**src/rtl/product_serializer_if.sv**
```systemverilog
// Handshake bundle for the product serializer: a parallel-word input stream
// and a half-word output stream, each with valid/ready flow control.
interface product_serializer_if #(
  parameter int N = 16
);
  logic           in_valid;
  logic           in_ready;
  logic [N-1:0]   in_data;
  logic           out_valid;
  logic           out_ready;
  logic [N/2-1:0] out_data;
  logic           out_hi;
  logic           out_last;

  // Serializer side.
  modport slave (
    input  in_valid, in_data, out_ready,
    output in_ready, out_valid, out_data, out_hi, out_last
  );

  // Producer/consumer side.
  modport master (
    output in_valid, in_data, out_ready,
    input  in_ready, out_valid, out_data, out_hi, out_last
  );
endinterface

```
**src/rtl/product_serializer.sv**
```systemverilog
// Splits each accepted N-bit word into two N/2-bit beats (order set by
// HIGH_FIRST) and counts fully emitted words modulo 256.
module product_serializer #(
  parameter int N          = 16,
  parameter bit HIGH_FIRST = 1'b1
) (
  input  logic                clk,
  input  logic                clear,
  product_serializer_if.slave bus,
  output logic [7:0]          word_count
);
  localparam int H = N / 2;

  typedef enum logic [1:0] {IDLE, FIRST, SECOND} state_t;

  state_t         state_q, state_d;
  logic [N-1:0]   word_q, word_d;
  logic [7:0]     count_q, count_d;

  logic           in_ready;
  logic           out_valid;
  logic [H-1:0]   out_data;
  logic           out_hi;
  logic           out_last;

  logic [H-1:0]   upper_half;
  logic [H-1:0]   lower_half;

  assign upper_half = word_q[N-1:H];
  assign lower_half = word_q[H-1:0];

  always_comb begin
    state_d   = state_q;
    word_d    = word_q;
    count_d   = count_q;
    in_ready  = 1'b0;
    out_valid = 1'b0;
    out_data  = '0;
    out_hi    = 1'b0;
    out_last  = 1'b0;

    case (state_q)
      IDLE: begin
        in_ready = 1'b1;
        if (bus.in_valid) begin
          word_d  = bus.in_data;
          state_d = FIRST;
        end
      end
      FIRST: begin
        out_valid = 1'b1;
        out_hi    = HIGH_FIRST;
        out_data  = HIGH_FIRST ? upper_half : lower_half;
        if (bus.out_ready) begin
          state_d = SECOND;
        end
      end
      SECOND: begin
        out_valid = 1'b1;
        out_last  = 1'b1;
        out_hi    = !HIGH_FIRST;
        out_data  = HIGH_FIRST ? lower_half : upper_half;
        // A new word may only enter when the current one is leaving,
        // which lets back-to-back words stream without a bubble.
        in_ready  = bus.out_ready;
        if (bus.out_ready) begin
          count_d = count_q + 8'd1;
          if (bus.in_valid) begin
            word_d  = bus.in_data;
            state_d = FIRST;
          end else begin
            state_d = IDLE;
          end
        end
      end
      default: begin
        state_d = IDLE;
      end
    endcase
  end

  always_ff @(posedge clk) begin
    if (clear) begin
      state_q <= IDLE;
      word_q  <= '0;
      count_q <= '0;
    end else begin
      state_q <= state_d;
      word_q  <= word_d;
      count_q <= count_d;
    end
  end

  assign bus.in_ready  = in_ready;
  assign bus.out_valid = out_valid;
  assign bus.out_data  = out_data;
  assign bus.out_hi    = out_hi;
  assign bus.out_last  = out_last;
  assign word_count    = count_q;

endmodule
```
**src/flat_wrapper.sv**
```systemverilog
// flat-port wrapper written by rule: the top's interface ports become plain ports
module product_serializer_flat 
#(
  parameter int N          = 16,
  parameter bit HIGH_FIRST = 1'b1
)
  (clk, clear, word_count, bus_in_valid, bus_in_data, bus_out_ready, bus_in_ready, bus_out_valid, bus_out_data, bus_out_hi, bus_out_last);
  product_serializer_if #(.N(N)) bus_i ();
  input  logic clk;
  input  logic clear;
  output logic [7:0] word_count;
  input wire logic [$bits(bus_i.in_valid)-1:0] bus_in_valid;
  input wire logic [$bits(bus_i.in_data)-1:0] bus_in_data;
  input wire logic [$bits(bus_i.out_ready)-1:0] bus_out_ready;
  output wire logic [$bits(bus_i.in_ready)-1:0] bus_in_ready;
  output wire logic [$bits(bus_i.out_valid)-1:0] bus_out_valid;
  output wire logic [$bits(bus_i.out_data)-1:0] bus_out_data;
  output wire logic [$bits(bus_i.out_hi)-1:0] bus_out_hi;
  output wire logic [$bits(bus_i.out_last)-1:0] bus_out_last;
  assign bus_i.in_valid = bus_in_valid;
  assign bus_i.in_data = bus_in_data;
  assign bus_i.out_ready = bus_out_ready;
  assign bus_in_ready = bus_i.in_ready;
  assign bus_out_valid = bus_i.out_valid;
  assign bus_out_data = bus_i.out_data;
  assign bus_out_hi = bus_i.out_hi;
  assign bus_out_last = bus_i.out_last;
  product_serializer #(.N(N), .HIGH_FIRST(HIGH_FIRST)) u_core (.clk(clk), .clear(clear), .bus(bus_i), .word_count(word_count));
endmodule
```
**config.mk**
```make
export PLATFORM = ihp-sg13g2
export DESIGN_NAME = product_serializer_flat
export DESIGN_NICKNAME = d
export VERILOG_FILES = /design/src/rtl/product_serializer_if.sv /design/src/rtl/product_serializer.sv /design/src/flat_wrapper.sv
export SDC_FILE = /design/constraint.sdc
export NUM_CORES = 1
export LEC_CHECK = 0
export BUFFER_PORTS_ARGS = -buffer_cell sg13g2_buf_2
export CAP_MARGIN = 20
export CORE_MARGIN = 24
export CORE_UTILIZATION = 45
export CTS_BUF_LIST = sg13g2_buf_16
export CTS_CLUSTER_SIZE = 7
export DETAILED_ROUTE_END_ITERATION = 8
export PLACE_DENSITY = 0.71
export SYNTH_ARGS = -nofsm -noshare
export SYNTH_HDL_FRONTEND = slang
export SYNTH_SLANG_ARGS = --single-unit
```
**constraint.sdc**
```tcl
create_clock -name clk -period 1.2 [get_ports clk]
set_clock_uncertainty 0.2 [all_clocks]
set_input_delay 0.24 -clock clk [delete_from_list [all_inputs] [get_ports clk]]
set_output_delay 0.24 -clock clk [all_outputs]
set_load 0.02 [all_outputs]
```
==> impl_results.md <==
- Pleak: 0.112 uW
- GPL Wtd Cong: 0.555
- Most common cell on crit path: buf_8
- Die area: 14,500 um^2
- Tap Count: 0
- Share of layout cells above drive strength 1: 32.6%
- Unrepaired setup endpoints after global routing: yes
- CP max FO: 3
- Global-route wire length before repair: 7620 um
- Die X: 120 um
- Final setup viols: 24
- Sequential element share of the synthesized area: 54.1%
- TritonCTS clock tree: done
- Max Fclk: 771 MHz
- Max incr delay on CP: 0.20 ns
- Yosys cell types: 23
- Peak VDD IR: 0.00354 V
- Row count: 18
- 1st-pass router iterations: 4
- Comb power frac: 10.2%
- Clock sinks: 26
- Register area: 1280 um^2
- Final net count: 259
- Metal4 wire len: 67 um
- Max-Cap Viols: 0
- Final core utilization: 74.8%
- DRC: 0
- 1st-iter DRT viols: 50
- Hold Vio Cnt, Final: 0
- I/O Buffers: 39
- Sequential power share: 52.8%
- Fin area: 3670 um^2
- Post-Syn Area per Cell: 16.5 um^2
- Crit start category: flip-flop
- Metal3 wire length: 2170 um
- Maximum buffer depth of the clock tree: 2
- Area used by multi-input combinational logic: 974 um^2
- Filler Cell Count: 209
- Clock share of power: 37.0%
- Io pins: 40
- Clk root buf: buf_16
- Switching share of power: 16.0%
- Total placed instance area: 2930 um^2
- Area leader, netlist: dfrbpq_1
- TritonCTS buffer count: 5
- Critical path capture point type: output port
- Max-fanout violation count: 0
- Pwr Total: 2340 uW
- WP data required: 0.76 ns
- Tightest Hold Check Type: in2reg
- Routed length per instance: 22.1 um
- Synthesized instance count: 143
- Slew of the pin with the lowest slew margin: 0.187 ns
- Status: finished with violations
- Arr. time, crit path: 0.86 ns
- Vias/cell: 4.99
- Worst-path cell chain: buf_8, nor2b_2, buf_2, a22oi_1, inv_1, buf_8
- WL final: 5290 um
- Period utilisation layout: 108%
- Final setup margin: -0.0976 ns
- Vias: 1,192
- Max transition margin: 92.5%
- Synth Register Bits: 26
- Largest net degree at the start of global routing: 9
- Synth Cell Area: 2360 um^2
- Area grow syn2layout: 55.6%
- Violated checks: setup timing
- Initial core utilization: 48.1%
- Net Switching: 374 uW
- Post-DRT Antenna Nets: 0
- Ant. Diodes: 0
- Internal power: 1970 uW
- CTS Hold Bufs: 0
- WS Path Type: reg2out
- Max-slew violations: 0
- Initial antenna violation count: 0
- Top-area cell type share of the netlist area: 54.1%
- P per Cell Area: 639 nW/um^2
- Max stage delay cell, worst path: dfrbpq_2
- Synth top area cells: dfrbpq_1 54%, a21oi_1 7.3%, nand2b_1 6.2%, nand2_1 5.9%, a22oi_1 4.1%
- Tmin final: 1.30 ns
- DP HPWL: 3810 um
- Total Routing Usage GR: 4.87%
- Total grt overflow: 0
- Vias in the first global route: 1,194
- Commonest non-fill, non-tap cell in the layout: buf_2
- Most frequent cells in the layout: 34 x buf_2, 26 x tiehi, 24 x dfrbpq_1
- Sum of negative setup slack: -0.722 ns
- Worst skew pair latency: 0.13 ns
- Die Y: 120 um
- Clk slew on worst S/H paths: 0.02 ns
- Core outline area: 4900 um^2
- DRT Metal2 WL: 3060 um
- H-tree levels: 2
- Ys Warns: 1
[worst max-delay path, delay by kind of cell (launching register included)]
kind | cells | cell delay, ns
AND/OR/NAND/NOR | 1 | 0.08
flip-flops | 1 | 0.20
AO/OA/AOI/OAI | 1 | 0.09
buffers and inverters | 4 | 0.35
[registers in the layout (all words and copies together) (netlist names)]
register           count
u_core.word_q         16
u_core.word_count      8
u_core.state_q         2
[worst paths after layout]
path         slack [ns]                 to  cells after the start              start
max                -0.1    bus_out_data[1]                      6  u_core.state_q[1]
min reg2reg        0.10  u_core.word_q[11]                      2  u_core.word_q[11]
max reg2reg       -0.03   u_core.word_q[9]                      8  u_core.state_q[1]
min                0.06   u_core.word_q[0]                      2              clear
[Yosys cell counts (all sizes together)]
library cell / number
a21oi: 19
nor4: 2
inv: 12
nand2: 19
nor3: 3
nand2b: 16
nor2b: 3
o21ai: 2
xor2: 1
dfrbpq: 26
buf: 9
tiehi: 1
nor2: 10
xnor2: 5
nand3b: 2
or2: 1
or3: 1
a22oi: 9
nand4: 2
[layout make-up]
type                    count  share of cell area (%)
clock inverters             2                   0.297
tie cells                  26                    5.15
flip-flops and latches     26                    34.9
clock buffers               5                    6.19
multi-input cells          95                    26.6
inverters                  12                    1.78
repair buffers             73                    25.1
[layer usage]
layer | track usage [%] | vias up | share of wire, %
Metal2 | 12.3 | 520 | 58
Metal4 | 0 | 0 | 1.3
Metal1 | - | 654 | -
Metal3 | 7.67 | 18 | 41
Metal5 | 0 | - | 0
[power by group through the flow]
stage | Combinational (uW) | Clock, uW | Sequential [uW]
after floorplan | 109 | 0 | 1240
after global placement | 152 | 0 | 1240
after detailed placement | 157 | 0 | 1240
after CTS | 182 | 874 | 1230
after global routing | 260 | 906 | 1240
final | 240 | 866 | 1240
[kinds of logic (layout without fill, tap and decap cells)]
kind of cell | after synthesis | in the layout | share of synthesized area [%]
AOI/OAI and AO/OA | 30 | 30 | 12.2
xor gates and xnor gates | 6 | 6 | 3.70
buffers and inverters | 21 | 92 | 7.94
DFF | 26 | 26 | 54.1
other | 1 | 26 | 0.308
and+or+nand+nor | 59 | 59 | 21.7
[through the flow]
step | cells | worst slack (ns) | hold WS [ns]
after detailed placement | 218 | -0.0496 | 0.0993
after global placement | 218 | -0.00154 | 0.0926
after global routing | 239 | -0.163 | 0.0633
after floorplan | 168 | 0.0546 | 0.0828
after CTS | 232 | -0.0352 | 0.0574
final | 239 | -0.0976 | 0.0586
[timing repair]
item	CTS	global route
setup buffers	7	8
pin swaps	5	18
cloned	0	0
endpoints found under the setup margin	13	28
gates resized for setup	18	32
Power figures use the tool's default switching activity.
